File: config.mk
export PLATFORM = ihp-sg13g2
export DESIGN_NAME = multicycle_control
export DESIGN_NICKNAME = d
export VERILOG_FILES = /design/src/rtl/multicycle_control.sv
export SDC_FILE = /design/constraint.sdc
export NUM_CORES = 1
export LEC_CHECK = 0
export ABC_AREA = 1
export BUFFER_PORTS_ARGS = -buffer_cell sg13g2_buf_4
export CORE_UTILIZATION = 45
export CTS_CLUSTER_DIAMETER = 100
export CTS_CLUSTER_SIZE = 8
export DETAILED_ROUTE_END_ITERATION = 6
export HOLD_SLACK_MARGIN = 0.1
export PLACE_DENSITY = 0.71
export SLEW_MARGIN = 20
export SYNTH_ARGS = -nofsm -noshare
export SYNTH_HDL_FRONTEND = slang
export SYNTH_SLANG_ARGS = --single-unit
export TNS_END_PERCENT = 30
File: constraint.sdc
create_clock -name clk -period 1.76 [get_ports clk]
set_clock_uncertainty 0.05 [all_clocks]
set_input_delay 0.528 -clock clk [delete_from_list [all_inputs] [get_ports clk]]
set_output_delay 0.528 -clock clk [all_outputs]
set_load 0.02 [all_outputs]
File: src/rtl/multicycle_control.sv
// rtl/multicycle_control.sv - multi-cycle MIPS32 control sequencer with memory stall and retire counter
module multicycle_control #(
  parameter bit USE_MEM_READY = 1'b1,
  parameter int CNT_W         = 32
) (
  input  logic             clk,
  input  logic             rst_n,
  input  logic [5:0]       Opcode,
  input  logic             mem_ready,
  output logic             PCWrite,
  output logic             PCWriteCond,
  output logic             BranchNe,
  output logic [1:0]       PCSrc,
  output logic             IorD,
  output logic             MemRead,
  output logic             MemWrite,
  output logic             IRWrite,
  output logic             RegDst,
  output logic             MemToReg,
  output logic             RegWrite,
  output logic             ALUSrcA,
  output logic [1:0]       ALUSrcB,
  output logic [1:0]       ALUOp,
  output logic             instr_done,
  output logic             illegal_op,
  output logic [CNT_W-1:0] retired_cnt,
  output logic [3:0]       state
);

  typedef enum logic [3:0] {
    S_START  = 4'd0,
    S_FETCH  = 4'd1,
    S_DECODE = 4'd2,
    S_MEMADR = 4'd3,
    S_MEM_RD = 4'd4,
    S_WB_MEM = 4'd5,
    S_MEM_WR = 4'd6,
    S_EXEC_R = 4'd7,
    S_WB_R   = 4'd8,
    S_EXEC_I = 4'd9,
    S_WB_I   = 4'd10,
    S_BRANCH = 4'd11,
    S_JUMP   = 4'd12,
    S_TRAP   = 4'd13,
    S_RSV14  = 4'd14,
    S_RSV15  = 4'd15
  } state_t;

  localparam logic [5:0] OP_RTYPE = 6'b000000;
  localparam logic [5:0] OP_J     = 6'b000010;
  localparam logic [5:0] OP_BEQ   = 6'b000100;
  localparam logic [5:0] OP_BNE   = 6'b000101;
  localparam logic [5:0] OP_ADDI  = 6'b001000;
  localparam logic [5:0] OP_SLTI  = 6'b001010;
  localparam logic [5:0] OP_LW    = 6'b100011;
  localparam logic [5:0] OP_SW    = 6'b101011;

  state_t           r_state;
  state_t           w_next;
  logic             r_illegal;
  logic [CNT_W-1:0] r_retired;
  logic             w_ready;

  assign w_ready     = USE_MEM_READY ? mem_ready : 1'b1;
  assign state       = r_state;
  assign illegal_op  = r_illegal;
  assign retired_cnt = r_retired;

  always_ff @(posedge clk or negedge rst_n) begin
    if (!rst_n) begin
      r_state   <= S_START;
      r_illegal <= 1'b0;
      r_retired <= '0;
    end else begin
      r_state <= w_next;
      if (w_next == S_TRAP) r_illegal <= 1'b1;
      if (instr_done) r_retired <= r_retired + CNT_W'(1);
    end
  end

  always_comb begin
    w_next      = r_state;
    PCWrite     = 1'b0;
    PCWriteCond = 1'b0;
    BranchNe    = 1'b0;
    PCSrc       = 2'b00;
    IorD        = 1'b0;
    MemRead     = 1'b0;
    MemWrite    = 1'b0;
    IRWrite     = 1'b0;
    RegDst      = 1'b0;
    MemToReg    = 1'b0;
    RegWrite    = 1'b0;
    ALUSrcA     = 1'b0;
    ALUSrcB     = 2'b00;
    ALUOp       = 2'b00;
    instr_done  = 1'b0;
    case (r_state)
      S_START: w_next = S_FETCH;
      S_FETCH: begin
        MemRead = 1'b1;
        ALUSrcB = 2'b01;
        if (w_ready) begin
          IRWrite = 1'b1;
          PCWrite = 1'b1;
          w_next  = S_DECODE;
        end
      end
      // Branch target is computed speculatively here so BRANCH only needs the compare.
      S_DECODE: begin
        ALUSrcB = 2'b11;
        case (Opcode)
          OP_LW, OP_SW:     w_next = S_MEMADR;
          OP_RTYPE:         w_next = S_EXEC_R;
          OP_ADDI, OP_SLTI: w_next = S_EXEC_I;
          OP_BEQ, OP_BNE:   w_next = S_BRANCH;
          OP_J:             w_next = S_JUMP;
          default:          w_next = S_TRAP;
        endcase
      end
      S_MEMADR: begin
        ALUSrcA = 1'b1;
        ALUSrcB = 2'b10;
        w_next  = (Opcode == OP_LW) ? S_MEM_RD : S_MEM_WR;
      end
      S_MEM_RD: begin
        IorD    = 1'b1;
        MemRead = 1'b1;
        if (w_ready) w_next = S_WB_MEM;
      end
      S_WB_MEM: begin
        MemToReg   = 1'b1;
        RegWrite   = 1'b1;
        instr_done = 1'b1;
        w_next     = S_FETCH;
      end
      S_MEM_WR: begin
        IorD     = 1'b1;
        MemWrite = 1'b1;
        if (w_ready) begin
          instr_done = 1'b1;
          w_next     = S_FETCH;
        end
      end
      S_EXEC_R: begin
        ALUSrcA = 1'b1;
        ALUOp   = 2'b10;
        w_next  = S_WB_R;
      end
      S_WB_R: begin
        RegDst     = 1'b1;
        RegWrite   = 1'b1;
        instr_done = 1'b1;
        w_next     = S_FETCH;
      end
      S_EXEC_I: begin
        ALUSrcA = 1'b1;
        ALUSrcB = 2'b10;
        ALUOp   = (Opcode == OP_SLTI) ? 2'b11 : 2'b00;
        w_next  = S_WB_I;
      end
      S_WB_I: begin
        RegWrite   = 1'b1;
        instr_done = 1'b1;
        w_next     = S_FETCH;
      end
      S_BRANCH: begin
        ALUSrcA     = 1'b1;
        ALUOp       = 2'b01;
        PCWriteCond = 1'b1;
        PCSrc       = 2'b01;
        BranchNe    = Opcode[0];
        instr_done  = 1'b1;
        w_next      = S_FETCH;
      end
      S_JUMP: begin
        PCWrite    = 1'b1;
        PCSrc      = 2'b10;
        instr_done = 1'b1;
        w_next     = S_FETCH;
      end
      S_TRAP:  w_next = S_TRAP;
      default: w_next = S_START;
    endcase
  end

endmodule

File: ihp-sg13g2_excerpts/config.mk
# Excerpt of ihp-sg13g2/config.mk
# The design's config.mk overrides what is set with ?=.
export DONT_USE_CELLS += \
sg13g2_lgcp_1 \
sg13g2_sighold \
sg13g2_slgcp_1 \
sg13g2_dfrbp_2
export CORE_MARGIN ?= 17.5
export PLACE_DENSITY ?= 0.65
export MIN_ROUTING_LAYER    ?= Metal2
export MAX_ROUTING_LAYER    ?= Metal5
File: ihp-sg13g2_excerpts/tech.lef
# Excerpt of ihp-sg13g2/lef/sg13g2_tech.lef
LAYER Metal1
  TYPE ROUTING ;
  DIRECTION HORIZONTAL ;
  PITCH 0.42 ;
  WIDTH 0.16 ;
END Metal1
LAYER Metal2
  TYPE ROUTING ;
  DIRECTION VERTICAL ;
  PITCH 0.48 ;
  WIDTH 0.20 ;
END Metal2
LAYER Metal3
  TYPE ROUTING ;
  DIRECTION HORIZONTAL ;
  PITCH 0.42 ;
  WIDTH 0.20 ;
END Metal3
LAYER Metal4
  TYPE ROUTING ;
  DIRECTION VERTICAL ;
  PITCH 0.48 ;
  WIDTH 0.20 ;
END Metal4
LAYER Metal5
  TYPE ROUTING ;
  DIRECTION HORIZONTAL ;
  PITCH 0.42 ;
  WIDTH 0.20 ;
END Metal5
# Excerpt of ihp-sg13g2/lef/sg13g2_stdcell.lef
SITE CoreSite
  CLASS CORE ;
  SIZE 0.48 BY 3.78 ;
END CoreSite
File: ihp-sg13g2_excerpts/setRC.tcl
# Excerpt of ihp-sg13g2/setRC.tcl
# kohm/um and pF/um, for estimates until the routed wires are extracted.
set_layer_rc -layer Metal2 -resistance 2.53519E-03 -capacitance 1.69121E-04
set_layer_rc -layer Metal3 -resistance 1.54329E-03 -capacitance 1.82832E-04
set_layer_rc -layer Metal4 -resistance 6.31424E-04 -capacitance 1.66454E-04
set_layer_rc -layer Metal5 -resistance 6.84051E-04 -capacitance 8.57431E-05
set_wire_rc -signal -resistance 2.07259E-03 -capacitance 1.73072E-04
set_wire_rc -clock -resistance 2.48603E-03 -capacitance 1.44812E-04
File: ihp-sg13g2_excerpts/cells.lib
/* Excerpt of the cell library that the flow read, with its values unchanged. Cells: for some kinds
   of gate, the type with the most total area after synthesis of the first run. Some cells of the
   worst setup path after layout of the first run are included. Delay tables are given for some arcs
   of that path, cut to the rows and columns near its slews and loads. Everything else is left out.
   */
/* ihp-sg13g2/lib/sg13g2_stdcell_typ_1p20V_25C.lib */
library (sg13g2_stdcell_typ_1p20V_25C) {
  delay_model : table_lookup;
  capacitive_load_unit (1,pf);
  leakage_power_unit : "1pW";
  time_unit : "1ns";
  voltage_unit : "1V";
  input_threshold_pct_fall : 50;
  input_threshold_pct_rise : 50;
  nom_temperature : 25;
  nom_voltage : 1.2;
  output_threshold_pct_fall : 50;
  output_threshold_pct_rise : 50;
  slew_lower_threshold_pct_fall : 20;
  slew_lower_threshold_pct_rise : 20;
  slew_upper_threshold_pct_fall : 80;
  slew_upper_threshold_pct_rise : 80;
  operating_conditions (sg13g2_stdcell_typ_1p20V_25C) {
    process : 1;
    temperature : 25;
    voltage : 1.2;
  }
  lu_table_template (TIMING_DELAY_7x7ds1) {
    variable_1 : input_net_transition;
    variable_2 : total_output_net_capacitance;
  }
  cell (sg13g2_a21oi_1) {
    area : 9.072;
    cell_leakage_power : 114.477;
    pin (Y) {
      direction : "output";
      function : "!((A1*A2)+B1)";
    }
    pin (A1) {
      direction : "input";
      capacitance : 0.00301392;
      rise_capacitance : 0.00298592;
      fall_capacitance : 0.00304192;
    }
    pin (A2) {
      direction : "input";
      capacitance : 0.00304949;
      rise_capacitance : 0.00309582;
      fall_capacitance : 0.00300316;
    }
    pin (B1) {
      direction : "input";
      capacitance : 0.00287829;
      rise_capacitance : 0.0029488;
      fall_capacitance : 0.00280779;
    }
  }
  cell (sg13g2_buf_8) {
    area : 23.5872;
    pin (X) {
      direction : "output";
      function : "A";
      timing () {
        related_pin : "A";
        timing_sense : positive_unate;
        timing_type : combinational;
        cell_rise (TIMING_DELAY_7x7ds1) {
          index_1 ("0.0186, 0.0966");
          index_2 ("0.001, 0.1872");
          values ( \
            "0.0558704, 0.128711", \
            "0.0936785, 0.167695" \
          );
        }
      }
    }
    pin (A) {
      direction : "input";
      capacitance : 0.00856578;
      rise_capacitance : 0.00870885;
      fall_capacitance : 0.00842272;
    }
  }
  cell (sg13g2_dfrbpq_1) {
    area : 48.9888;
    cell_leakage_power : 510.516;
    pin (Q) {
      direction : "output";
      function : "IQ";
    }
    pin (CLK) {
      direction : "input";
      capacitance : 0.00276968;
      rise_capacitance : 0.00296935;
      fall_capacitance : 0.00253673;
    }
    pin (D) {
      direction : "input";
      capacitance : 0.00141962;
      rise_capacitance : 0.00140953;
      fall_capacitance : 0.00142972;
    }
    pin (RESET_B) {
      direction : "input";
      capacitance : 0.00508666;
      rise_capacitance : 0.00509659;
      fall_capacitance : 0.00507838;
    }
    ff (IQ,IQN) {
      clear : "RESET_B'";
      clocked_on : "CLK";
      next_state : "D";
    }
  }
  cell (sg13g2_inv_1) {
    area : 5.4432;
    cell_leakage_power : 63.0032;
    pin (Y) {
      direction : "output";
      function : "!(A)";
      timing () {
        related_pin : "A";
        timing_sense : negative_unate;
        timing_type : combinational;
        cell_fall (TIMING_DELAY_7x7ds1) {
          index_1 ("0.0186, 0.0966");
          index_2 ("0.001, 0.0234, 0.039");
          values ( \
            "0.0198838, 0.0721482, 0.106608", \
            "0.0396842, 0.11785, 0.155482" \
          );
        }
      }
    }
    pin (A) {
      direction : "input";
      capacitance : 0.00286745;
      rise_capacitance : 0.0029192;
      fall_capacitance : 0.00281571;
    }
  }
  cell (sg13g2_nand2_1) {
    area : 7.2576;
    cell_leakage_power : 81.2456;
    pin (Y) {
      direction : "output";
      function : "!(A*B)";
    }
    pin (A) {
      direction : "input";
      capacitance : 0.00288593;
      rise_capacitance : 0.00292764;
      fall_capacitance : 0.00284422;
    }
    pin (B) {
      direction : "input";
      capacitance : 0.00297812;
      rise_capacitance : 0.00309603;
      fall_capacitance : 0.0028602;
    }
  }
  cell (sg13g2_nand2b_1) {
    area : 9.072;
    pin (Y) {
      direction : "output";
      function : "!(!A_N*B)";
      timing () {
        related_pin : "B";
        timing_sense : negative_unate;
        timing_type : combinational;
        cell_rise (TIMING_DELAY_7x7ds1) {
          index_1 ("0.0966, 0.174, 0.3294");
          index_2 ("0.001, 0.0234, 0.039");
          values ( \
            "0.0523392, 0.133828, 0.178331", \
            "0.0661732, 0.168479, 0.217948", \
            "0.0846568, 0.222798, 0.284512" \
          );
        }
      }
    }
    pin (A_N) {
      direction : "input";
      capacitance : 0.00224218;
      rise_capacitance : 0.0022721;
      fall_capacitance : 0.00221226;
    }
    pin (B) {
      direction : "input";
      capacitance : 0.00302537;
      rise_capacitance : 0.00314371;
      fall_capacitance : 0.00290704;
    }
  }
  cell (sg13g2_nand4_1) {
    area : 10.8864;
    pin (Y) {
      direction : "output";
      function : "!(A*B*C*D)";
      timing () {
        related_pin : "A";
        timing_sense : negative_unate;
        timing_type : combinational;
        cell_fall (TIMING_DELAY_7x7ds1) {
          index_1 ("0.0186, 0.0966, 0.174");
          index_2 ("0.001, 0.0234");
          values ( \
            "0.0571422, 0.23621", \
            "0.0832838, 0.269501", \
            "0.101703, 0.302745" \
          );
        }
      }
    }
    pin (A) {
      direction : "input";
      capacitance : 0.00287103;
      rise_capacitance : 0.00290247;
      fall_capacitance : 0.00283958;
    }
    pin (B) {
      direction : "input";
      capacitance : 0.00301034;
      rise_capacitance : 0.00310698;
      fall_capacitance : 0.00291369;
    }
    pin (C) {
      direction : "input";
      capacitance : 0.00302907;
      rise_capacitance : 0.00313842;
      fall_capacitance : 0.00291972;
    }
    pin (D) {
      direction : "input";
      capacitance : 0.00299934;
      rise_capacitance : 0.00312127;
      fall_capacitance : 0.00287742;
    }
  }
  cell (sg13g2_nor2_1) {
    area : 7.2576;
    cell_leakage_power : 82.9235;
    pin (Y) {
      direction : "output";
      function : "!(A+B)";
    }
    pin (A) {
      direction : "input";
      capacitance : 0.00304068;
      rise_capacitance : 0.00301218;
      fall_capacitance : 0.00306918;
    }
    pin (B) {
      direction : "input";
      capacitance : 0.00291906;
      rise_capacitance : 0.00299277;
      fall_capacitance : 0.00284534;
    }
  }
  cell (sg13g2_nor2_2) {
    area : 10.8864;
    pin (Y) {
      direction : "output";
      function : "!(A+B)";
      timing () {
        related_pin : "A";
        timing_sense : negative_unate;
        timing_type : combinational;
        cell_rise (TIMING_DELAY_7x7ds1) {
          index_1 ("0.0186, 0.0966");
          index_2 ("0.001, 0.0234");
          values ( \
            "0.0393946, 0.106203", \
            "0.0627281, 0.136898" \
          );
        }
      }
    }
    pin (A) {
      direction : "input";
      capacitance : 0.00580332;
      rise_capacitance : 0.0057576;
      fall_capacitance : 0.00584904;
    }
    pin (B) {
      direction : "input";
      capacitance : 0.00560432;
      rise_capacitance : 0.00575112;
      fall_capacitance : 0.00545751;
    }
  }
}
# Word level (Yosys, flattened, before mapping)
# Cells that the tools add are included.
# totals
reg_bits,37
word_cells,60
inputBits,9
out_inout_bits,55
# op_classes
n_reduce_logical,12
addsub,1
eq_ne,21
n_mux,23
# ops
cell,count
4-bit case mux with 9 select lines,1
"32-bit by 1-bit adder with 32-bit output, second input constant",1
"4-bit == test, second input constant",7
4-bit case mux with 5 select lines,1
"4-bit by 3-bit == test with 1-bit output, second input constant",4
"6-bit by 3-bit == test with 1-bit output, second input constant",2
"6-bit by 4-bit == test with 1-bit output, second input constant",2
"6-bit == test, second input constant",2
4-bit 2-to-1 mux,3
2-bit case mux with 3 select lines,2
2-bit OR reduction,6
1-bit 2-to-1 mux,11
"4-bit by 2-bit == test with 1-bit output, second input constant",2
"6-bit by 2-bit == test with 1-bit output, second input constant",1
6-bit logical NOT,1
6-bit OR reduction,1
5-bit OR reduction,1
"4-bit by 1-bit == test with 1-bit output, second input constant",1
4-bit logical NOT,1
2-bit 2-to-1 mux,2
1-bit case mux with 2 select lines,2
2-bit case mux with 2 select lines,1
4-bit OR reduction,1
3-bit OR reduction,1

# Logic depth before layout (Yosys ltp)
# Gate-level depths: netlist of the first run.
# logic_depth
ltp_word,5
depth_mapped,11
ltp_nobuf,11

# Worst setup path after synthesis of the first run
# No wires, ideal clock.
# synth_path
path_type,input to output
start,input port Opcode[4]
end,output port ALUOp[0]
cell_stages,5
setup_slack_ns,0.113
path_buffers,0
t_arrival_ns,1.069
required_ns,1.182
path_cell_list,nor2_1 -> inv_1 -> nor4_1 -> nand4_1 -> nand2b_1
# synth_between
elab_chain_cells,3
# synth_rtl
element,line_no,text
from (decl),8,"input logic [5:0] Opcode,"
6-bit by 4-bit == test with 1-bit output,159,ALUOp = (Opcode == OP_SLTI) ? 2'b11 : 2'b00;
2-bit 2-to-1 mux,159,
2-bit case mux with 3 select lines,98,case (r_state)
to (decl),23,"output logic [1:0] ALUOp,"
# Every way passes these cells.

# Worst setup path after layout of the first run
# Same ends and word-level chain as after synthesis.

# The excerpt's cells in the synthesized netlist of the first run
# synth_cells_by_type
cell,count,total_area_um2
dfrbpq_1,37,1812.6
nand2_1,37,268.5
nor2_1,28,203.2
inv_1,31,168.7
a21oi_1,16,145.2
nor2_2,7,76.2
nand2b_1,7,63.5
nand4_1,3,32.7
buf_8,1,23.6
types not in the excerpt (18),69,778.4
all cells,236,3572.6

# Slew, load and delay along the final worst setup path of the first run
# Loads are pin plus wire capacitance. Wire resistance can move a delay away from a plain table lookup.
# layout_launch
path_type,input to output
input_arrival_ns,0.5280
# layout_arcs
cell,pins,edges,input_wire_delay_ns,input_transition_ns,fanout,output_load_pF,cell_delay_ns
buf_4,A to X,fall to fall,0.0000,0.0001,3,0.0170,0.0646
nor2_2,A to Y,fall to rise,0.0003,0.0266,2,0.0092,0.0666
inv_1,A to Y,rise to fall,0.0001,0.0543,1,0.0059,0.0429
nor4_2,D to Y,fall to rise,0.0000,0.0300,2,0.0079,0.1078
nand4_1,A to Y,rise to fall,0.0001,0.1265,2,0.0083,0.1526
nand2b_1,B to Y,fall to rise,0.0001,0.1342,1,0.0095,0.0938
buf_8,A to X,rise to rise,0.0001,0.0708,1,0.0247,0.0905
# layout_path_end
t_arrival_ns,1.1476
required_ns,1.1820
setup_slack_ns,0.0344

==> results_dict.tcl, run 1 <==
set metrics [dict create \
    run_status "completed" \
    antenna_violating_nets_post_route 0 \
    metal2_length_um 3810 \
    final_hold_viol_count 0 \
    numCtsBuffers 9 \
    drive_gt1_frac 0.294 \
    max_stage_delay_ps 150 \
    via_count 1656 \
    grt_start_max_net_pins 9 \
    cp-startpoint "Opcode[4]" \
    yosysSeqAreaShare 0.507 \
    worst_setup_path_end_kind "primary output" \
    start_util 0.463 \
    synth_seq_cells 37 \
    max-cap-violations 0 \
    placeable_core_region_sq_um 7720 \
    crit_arrival_ps 1150 \
    period_minus_slack_ps 1730 \
    synth_comb_area_leader "simple AND/OR/NAND/NOR gates" \
    worst_r2r_endpoint "retired_cnt[30]" \
    design_area_sq_um 4730 \
    route.detailed.drc 0 \
    holdCritPathClass "register to register" \
    drt_iter0_markers 72 \
    postSynthAreaPerCell_sq_um 15.1 \
    worstRegToRegCells 8 \
    worst_r2r_startpoint "state[0]" \
    antenna_found_initial 0 \
    synth_area_sq_um 3570 \
    critical_path.cell_chain "buf_4 -> nor2_2 -> inv_1 -> nor4_2 -> nand4_1 -> nand2b_1 -> buf_8" \
    detail_placement_hpwl_um 5370 \
    setup.worst_path.class "input port to primary output" \
    cts-hold-fix-buffers 0 \
    slew_violations 0 \
    tapcell_cnt 0 \
    timing.critical_path.required_ps 1180 \
    synth_area_leaders "dfrbpq_1 51%, nand2_1 7.5%, nor2_1 5.7%, inv_1 4.7%, a21oi_1 4.1%" \
    num-nets-final 331 \
    areaGrowthSynthToFinish_pct 32.4 \
    placement.io_buffers 63 \
    power.density_cell_area_nw_per_um2 539 \
    drt-wirelength-per-cell_um 20.2 \
    setup_viol 0 \
    synthMuxAreaShare 0 \
    final_cells 323 \
    rows 23 \
    synth_compound_gate_area_share 0.0650 \
    clk_root_buffer_cell "buf_4" \
    synth-xor-area-share 0.0731 \
    gp_routability_congestion 0.491 \
    achievable-frequency_mhz 579 \
    worst_pin_slew_ps 212 \
    post-place-cells 309 \
    rsz0062_at_grt "yes" \
    max-clock-path-buffers 2 \
    area.sequential_sq_um 1810 \
    drt_pass1_iterations 4 \
    synthTopCellsByCount "37 x dfrbpq_1, 37 x nand2_1, 31 x inv_1" \
    drv_fanout 0 \
    clk-insertion-delay-late_ps 220 \
    number_of_instances_in_the_synthesized_netlist 236 \
    dpl-instance-area_sq_um 4540 \
    multiInputGateArea_sq_um 1530 \
    crit_path_end "ALUOp[0]" \
    die_area_sq_um 15400 \
    power.leakage_nw 212 \
    cts_num_sinks 37 \
    num-fill-cells 441 \
    h_tree_depth_reported_by_cts 3 \
    reg_to_reg_setup_timing_slack_ps 240 \
    synth_simple_gate_area_share 0.286 \
    globalRouteTotalUtil 0.0613 \
    timing.critical_path.depth 7 \
    post_route_worst_hold_slack_ps 248 \
    mappedNetlistNets 245 \
    synth_top_area_frac 0.507 \
    crit_path_max_fanout 3 \
    ir_worst_vdd_mv 6.02 \
    num_antenna_cells 0 \
    crit_family "simple AND/OR/NAND/NOR gates" \
    area_leader_netlist "dfrbpq_1" \
    top_level_ports 64 \
    worst-path-buf-inv 3 \
    yosys_warnings 1 \
    slew_headroom 0.915 \
    fp.dieH_um 124 \
    tritoncts_clock_tree "built" \
    detail_route.vias_per_cell 5.13 \
    worst_setup_path_start_kind "input port" \
    routed-wl-metal3_um 2610 \
    synth_top_flop_cell "dfrbpq_1" \
    critical-path-slowest-cell "nand4_1" \
    grt_first_pass_wirelength_um 10600 \
    detail_route.wirelength_um 6520 \
    number_of_global_route_vias_before_repair 1719 \
    metal4_length_um 102 \
    clk_pin_slew_worst_paths_ps 40 \
    finalCritPeriodShare 0.980 \
    overflow 0 \
    netlist-cell-type-count 27 \
    die_width_um 124 \
]
-- sequential cells by signal, summed over array words and instances, names as in the netlist --
name	flops
illegal_op	1
retired_cnt	32
state	4
-- per-layer routing --
| metal | GRT usage | part of all wire |
|---|---|---|
| Metal4 | 0.00183 | 0.016 |
| Metal5 | 0 | 0 |
| Metal3 | 0.0890 | 0.40 |
| Metal2 | 0.164 | 0.58 |
-- repair_timing --
action	in CTS	in global routing
pin swaps	2	2
setup buffers	2	0
gates resized for setup	2	4
cloned	0	0
setup endpoints to repair	2	6
-- through the flow --
stage | util | setup slack (ps) | power, W | TNS [ps]
2_1_floorplan | - | 113 | 0.00180 | 0
3_3_place_gp | 0.588 | -8.89 | 0.00217 | -17.6
3_5_place_dp | 0.588 | -54.6 | 0.00217 | -108
4_1_cts | 0.610 | 21.7 | 0.00256 | 0
5_1_grt | 0.612 | -45.6 | 0.00269 | -112
6_report | 0.612 | 34.4 | 0.00255 | 0
-- power breakdown --
part	internal [W]	switching, W
clock network	0.000192	0.000181
logic	0.000365	0.000458
registers	0.00127	0.0000778
total	0.00183	0.000717
-- cell usage in the layout (no fill, tap or decap), drive strengths merged --
master and n:
inv 37, nor3 8, nand4 3, xor2 10
xnor2 8, a221oi 1, nand2b 7, or2 1
nor4 1, and3 1, buf 87, and2 1
nor2b 9, nand3 13, nor2 35, dfrbpq 37
a21oi 16, nand2 40, o21ai 8
-- how the worst min path moves through the flow --
stage                          startpoint  cells after the start              end
final                          illegal_op                      1       illegal_op
after global routing      retired_cnt[11]                      2  retired_cnt[11]
after CTS                      illegal_op                      1       illegal_op
after detailed placement       illegal_op                      1       illegal_op
after global placement         illegal_op                      1       illegal_op
after floorplan                illegal_op                      1       illegal_op
-- cell families after synthesis --
family                    after synthesis
xor gates and xnor gates               18
buffers and inverters                  37
and+or+nand+nor                       119
DFF                                    37
AOI/OAI and AO/OA                      25
-- final cells by class --
type,count,share of cell area
clock buffer,9,0.0276
clock inverter,3,0.00345
inverter,34,0.0418
multi-input combinational,162,0.325
sequential,37,0.383
timing repair buffer,78,0.219
Note: power is estimated with default switching activity, not from simulation.
==> inputs of run 2 (changes only) <==
--- a/config.mk
+++ b/config.mk
@@ -7,6 +7,7 @@
 export LEC_CHECK = 0
 export ABC_AREA = 1
 export BUFFER_PORTS_ARGS = -buffer_cell sg13g2_buf_4
+export CORE_ASPECT_RATIO = 1.5
 export CORE_UTILIZATION = 45
 export CTS_CLUSTER_DIAMETER = 100
 export CTS_CLUSTER_SIZE = 8
==> constraint.sdc (replaced) <==
create_clock -name clk -period 1.76 [get_ports clk]
set_clock_uncertainty 0.05 [all_clocks]
set_input_delay 0.528 -clock clk [delete_from_list [all_inputs] [get_ports clk]]
set_output_delay 0.528 -clock clk [all_outputs]
set_load 0.05 [all_outputs]
==> results_dict.tcl, run 2 (synthesis results as in run 1) <==
set metrics [dict create \
    drt_iter0_markers 128 \
    worst-path-buf-inv 3 \
    crit_path_max_fanout 2 \
    achievable-frequency_mhz 585 \
    h_tree_depth_reported_by_cts 3 \
    flip_flop_count_of_the_largest_register_all_copies_and_words_added 32 \
    metal2_length_um 4280 \
    critical_path.cell_chain "buf_4 -> nor2_2 -> inv_2 -> nor4_2 -> nand4_1 -> nand2b_1 -> buf_8" \
    antenna_violating_nets_post_route 0 \
    globalRouteTotalUtil 0.0658 \
    drt_pass1_iterations 4 \
    antenna_found_initial 0 \
    power.share.clock 0.133 \
    timing.critical_path.required_ps 1180 \
    max-clock-path-buffers 2 \
    top_level_ports 64 \
    sum_of_negative_setup_slack_ps 0 \
    post_route_worst_hold_slack_ps 239 \
    clk_pin_slew_worst_paths_ps 40 \
    routed-wl-metal3_um 2490 \
    internal_power_w 0.00184 \
    num_antenna_cells 0 \
    fp.dieH_um 144 \
    setup.worst_path.class "input port to primary output" \
    metal4_length_um 120 \
    mostFrequentLayoutCells "70 x buf_4, 37 x nand2_1, 36 x dfrbpq_1, 33 x inv_1, 25 x nor2_1" \
    detail_route.vias_per_cell 5.24 \
    hold_path_depth 1 \
    detail_placement_hpwl_um 5760 \
    start_util 0.466 \
    die_width_um 108 \
    max_stage_delay_ps 150 \
    slew_violations 0 \
    placement.io_buffers 63 \
    worst_setup_path_start_kind "input port" \
    cts_num_sinks 37 \
    grt_first_pass_wirelength_um 11200 \
    dpl-instance-area_sq_um 4560 \
    switching_share 0.345 \
    design_area_sq_um 4750 \
    crit_family "simple AND/OR/NAND/NOR gates" \
    period_minus_slack_ps 1710 \
    drt-wirelength-per-cell_um 21.3 \
    power.leakage_nw 209 \
    finalCritPeriodShare 0.972 \
    setup_viol 0 \
    num-nets-final 332 \
    maxUsedRoutingLayer "Metal4" \
    rsz0062_at_grt "yes" \
    timing.critical_path.depth 7 \
    placeable_core_region_sq_um 7670 \
    cts-hold-fix-buffers 0 \
    max-cap-violations 0 \
    worst_setup_path_end_kind "primary output" \
    tritoncts_clock_tree "built" \
    sequentialPowerShare 0.487 \
    leading_cell_type_in_the_layout_fill_and_taps_excluded "buf_4" \
    overflow 0 \
    run_status "completed" \
    detail_route.wirelength_um 6900 \
    slew_headroom 0.903 \
    ir_worst_vdd_mv 12.3 \
    areaGrowthSynthToFinish_pct 33.0 \
    route.detailed.drc 0 \
    final_hold_viol_count 0 \
    rows 28 \
    power.combinational.fraction 0.380 \
    utilization 0.619 \
    worstRegToRegCells 12 \
    clk-insertion-delay-late_ps 220 \
    power.switching_w 0.000966 \
    tapcell_cnt 0 \
    clk_root_buffer_cell "buf_4" \
    power.density_cell_area_nw_per_um2 590 \
    gp_routability_congestion 0.477 \
    drv_fanout 0 \
    holdCritPathClass "register to register" \
    die_area_sq_um 15500 \
    critical-path-slowest-cell "nand4_1" \
    drive_gt1_frac 0.299 \
    number_of_global_route_vias_before_repair 1715 \
    worst_pin_slew_ps 242 \
    via_count 1699 \
    crit_arrival_ps 1130 \
    numCtsBuffers 9 \
    grt_start_max_net_pins 9 \
]
[run 2: changes by cell type in the layout (fill, tap and decap cells not counted), sizes merged]
cell / delta
buf: +1
[run 2: layer usage]
metal / global-route usage / vias to the layer above
Metal3: 0.0845 / 29
Metal5: 0 / -
Metal2: 0.187 / 715
Metal1: - / 955
Metal4: 0 / 0
[run 2: what timing repair did]
item                                    CTS  global route
endpoints found under the setup margin    4             6
pin swaps                                 1             2
setup buffers                             0             1
gates resized for setup                   4             3
cloned                                    0             0
[run 2: final timing paths]
path                                        end        from  slack [ps]
worst max-delay path                   ALUOp[0]   Opcode[4]          50
worst min-delay path                 illegal_op  illegal_op         240
worst max register to register  retired_cnt[11]    state[1]         170
worst min register to register       illegal_op  illegal_op         240
max in group asynchronous        retired_cnt[7]       rst_n         890
min in group asynchronous       retired_cnt[31]       rst_n         460
[run 2: final cells by class]
cell class              instances  area [sq um]
multi-input cells             162          1540
repair buffers                 79          1050
inverters                      34           200
clock inverters                 3          16.3
fillers                       440          2920
clock buffers                   9           131
flip-flops and latches         37          1810
[run 2: power by group through the flow]
| stage | registers, W | logic, W | clock network (W) |
|---|---|---|---|
| after CTS | 0.00137 | 0.00107 | 0.000385 |
| final | 0.00137 | 0.00106 | 0.000373 |
| after global routing | 0.00138 | 0.00114 | 0.000423 |
| after global placement | 0.00137 | 0.00106 | 0 |
| after floorplan | 0.00153 | 0.000519 | 0 |
| after detailed placement | 0.00138 | 0.00106 | 0 |
[run 2: through the flow]
| step | worst slack, ps | instances | power, W |
|---|---|---|---|
| after floorplan | -103 | 236 | 0.00205 |
| after global placement | -29.6 | 311 | 0.00243 |
| after detailed placement | -57.0 | 311 | 0.00244 |
| after CTS | 0.0928 | 323 | 0.00282 |
| after global routing | -48.8 | 324 | 0.00294 |
| final | 49.3 | 324 | 0.00280 |
==> inputs of run 3 (changes only) <==
--- a/config.mk
+++ b/config.mk
@@ -7,7 +7,7 @@
 export LEC_CHECK = 0
 export ABC_AREA = 1
 export BUFFER_PORTS_ARGS = -buffer_cell sg13g2_buf_4
-export CORE_ASPECT_RATIO = 1.5
+export CORE_ASPECT_RATIO = 0.7
 export CORE_UTILIZATION = 45
 export CTS_CLUSTER_DIAMETER = 100
 export CTS_CLUSTER_SIZE = 8
==> results_dict.tcl, run 3 (synthesis results as in run 1) <==
set metrics [dict create \
    die_area_sq_um 15500 \
    critical-path-slowest-cell "nor4_2" \
    finalCritPeriodShare 0.980 \
    drv_fanout 0 \
    tritoncts_clock_tree "built" \
    worstRegToRegCells 11 \
    crit_arrival_ps 1150 \
    num_antenna_cells 0 \
    detail_route.wirelength_um 6970 \
    clk_pin_slew_worst_paths_ps 40 \
    critical_path.cell_chain "buf_4 -> inv_1 -> nor4_2 -> nand4_1 -> nand2b_1 -> buf_8" \
    route.detailed.drc 0 \
    achievable-frequency_mhz 580 \
    worst_setup_path_end_kind "primary output" \
    drt_iter0_markers 104 \
    placement.io_buffers 63 \
    setup_viol 0 \
    mostFrequentLayoutCells "69 x buf_4, 37 x nand2_1, 35 x dfrbpq_1, 32 x inv_1, 24 x nor2_1" \
    number_of_global_route_vias_before_repair 1826 \
    fp.dieH_um 110 \
    crit_path_max_fanout 2 \
    utilization 0.635 \
    timing.critical_path.required_ps 1180 \
    gp_routability_congestion 0.487 \
    worst_setup_path_start_kind "input port" \
    num-nets-final 337 \
    placeable_core_region_sq_um 7620 \
    grt_first_pass_wirelength_um 11100 \
    max-clock-path-buffers 2 \
    h_tree_depth_reported_by_cts 3 \
    areaGrowthSynthToFinish_pct 35.4 \
    worst-path-buf-inv 3 \
    slew_headroom 0.908 \
    power.leakage_nw 208 \
    antenna_found_initial 0 \
    max-cap-violations 0 \
    detail_placement_hpwl_um 5630 \
    antenna_violating_nets_post_route 0 \
    power.density_cell_area_nw_per_um2 590 \
    holdCritPathClass "register to register" \
    run_status "completed" \
    timing.critical_path.depth 6 \
    final_hold_viol_count 0 \
    grt_start_max_net_pins 9 \
    numCtsBuffers 9 \
    post_route_worst_hold_slack_ps 244 \
    drt-wirelength-per-cell_um 21.2 \
    period_minus_slack_ps 1730 \
    setup.worst_path.class "input port to primary output" \
    rows 19 \
    clk-insertion-delay-late_ps 220 \
    ir_worst_vdd_mv 6.07 \
    rsz0062_at_grt "yes" \
    die_width_um 141 \
    max_stage_delay_ps 150 \
    via_count 1713 \
    top_level_ports 64 \
    drt_pass1_iterations 4 \
    start_util 0.469 \
    overflow 0 \
    leading_cell_type_in_the_layout_fill_and_taps_excluded "buf_4" \
    tapcell_cnt 0 \
    flip_flop_count_of_the_largest_register_all_copies_and_words_added 32 \
    hold_path_depth 1 \
    worst_pin_slew_ps 232 \
    slew_violations 0 \
    drive_gt1_frac 0.304 \
    globalRouteTotalUtil 0.0638 \
    crit_family "simple AND/OR/NAND/NOR gates" \
    clk_root_buffer_cell "buf_4" \
    cts_num_sinks 37 \
    detail_route.vias_per_cell 5.21 \
]
-- run 3: cell count changes in the layout (fill, tap and decap cells not counted) --
cell / change
buf_16: +1
inv_1: -1
buf_2: -1
nor2_1: -1
dfrbpq_1: -1
nor2_2: +1
buf_1: +5
buf_4: -1
inv_2: +1
buf_8: +1
dfrbpq_2: +1
-- run 3: worst paths after layout --
check / from / endpoint / slack, ps
min in group asynchronous: rst_n / retired_cnt[24] / 460
max in group asynchronous: rst_n / retired_cnt[1] / 910
setup / recovery: Opcode[3] / ALUOp[0] / 30
hold / removal: illegal_op / illegal_op / 240
hold reg to reg: illegal_op / illegal_op / 240
setup reg to reg: state[3] / retired_cnt[11] / 170
-- run 3: final cells by class --
type	instances	area, sq um
timing repair buffer	84	1130
clock inverter	3	16.3
multi-input combinational	162	1540
clock buffer	9	131
sequential	37	1820
fill	399	2780
inverter	34	201
-- run 3: repair_timing --
item / 4_1_cts / 5_1_grt
endpoints found under the hold margin: 0 / 0
setup buffers: 2 / 2
endpoints found under the setup margin: 3 / 7
resized for setup: 4 / 8
pin swaps: 2 / 3
hold buffers: 0 / 0
-- run 3: power breakdown --
part | internal, W | switching, W
Combinational | 0.000399 | 0.000713
Clock | 0.000192 | 0.000189
Sequential | 0.00128 | 0.0000835
-- run 3: routing by layer --
metal   global-route usage  up-vias  routed length [um]
Metal1                   -      956                   -
Metal2               0.150      738                3630
Metal3               0.109       19                3250
Metal4                   0        0                  95
Metal5                   0        -                   0
-- run 3: per-stage QoR --
step	setup TNS, ps	setup slack (ps)	power [W]	std cells	area, sq um
floorplan	-271	-103	0.00205	236	3580
global placement	-75.6	-37.9	0.00245	313	4580
detailed placement	-114	-58.2	0.00245	313	4580
CTS	0	4.36	0.00286	327	4780
global route	-142	-46.3	0.00300	329	4840
finish	0	34.9	0.00285	329	4840
-- run 3: worst reg2reg max path, stage by stage, from the launching register on --
cell      delay (ps)
dfrbpq_1         260
nand2_1          210
nor2_2           100
nor2_2            40
nand3_1           70
buf_1            120
buf_8             90
nand3_1           60
buf_1            170
nor2_1           170
a21oi_1          100
nor2_1            50
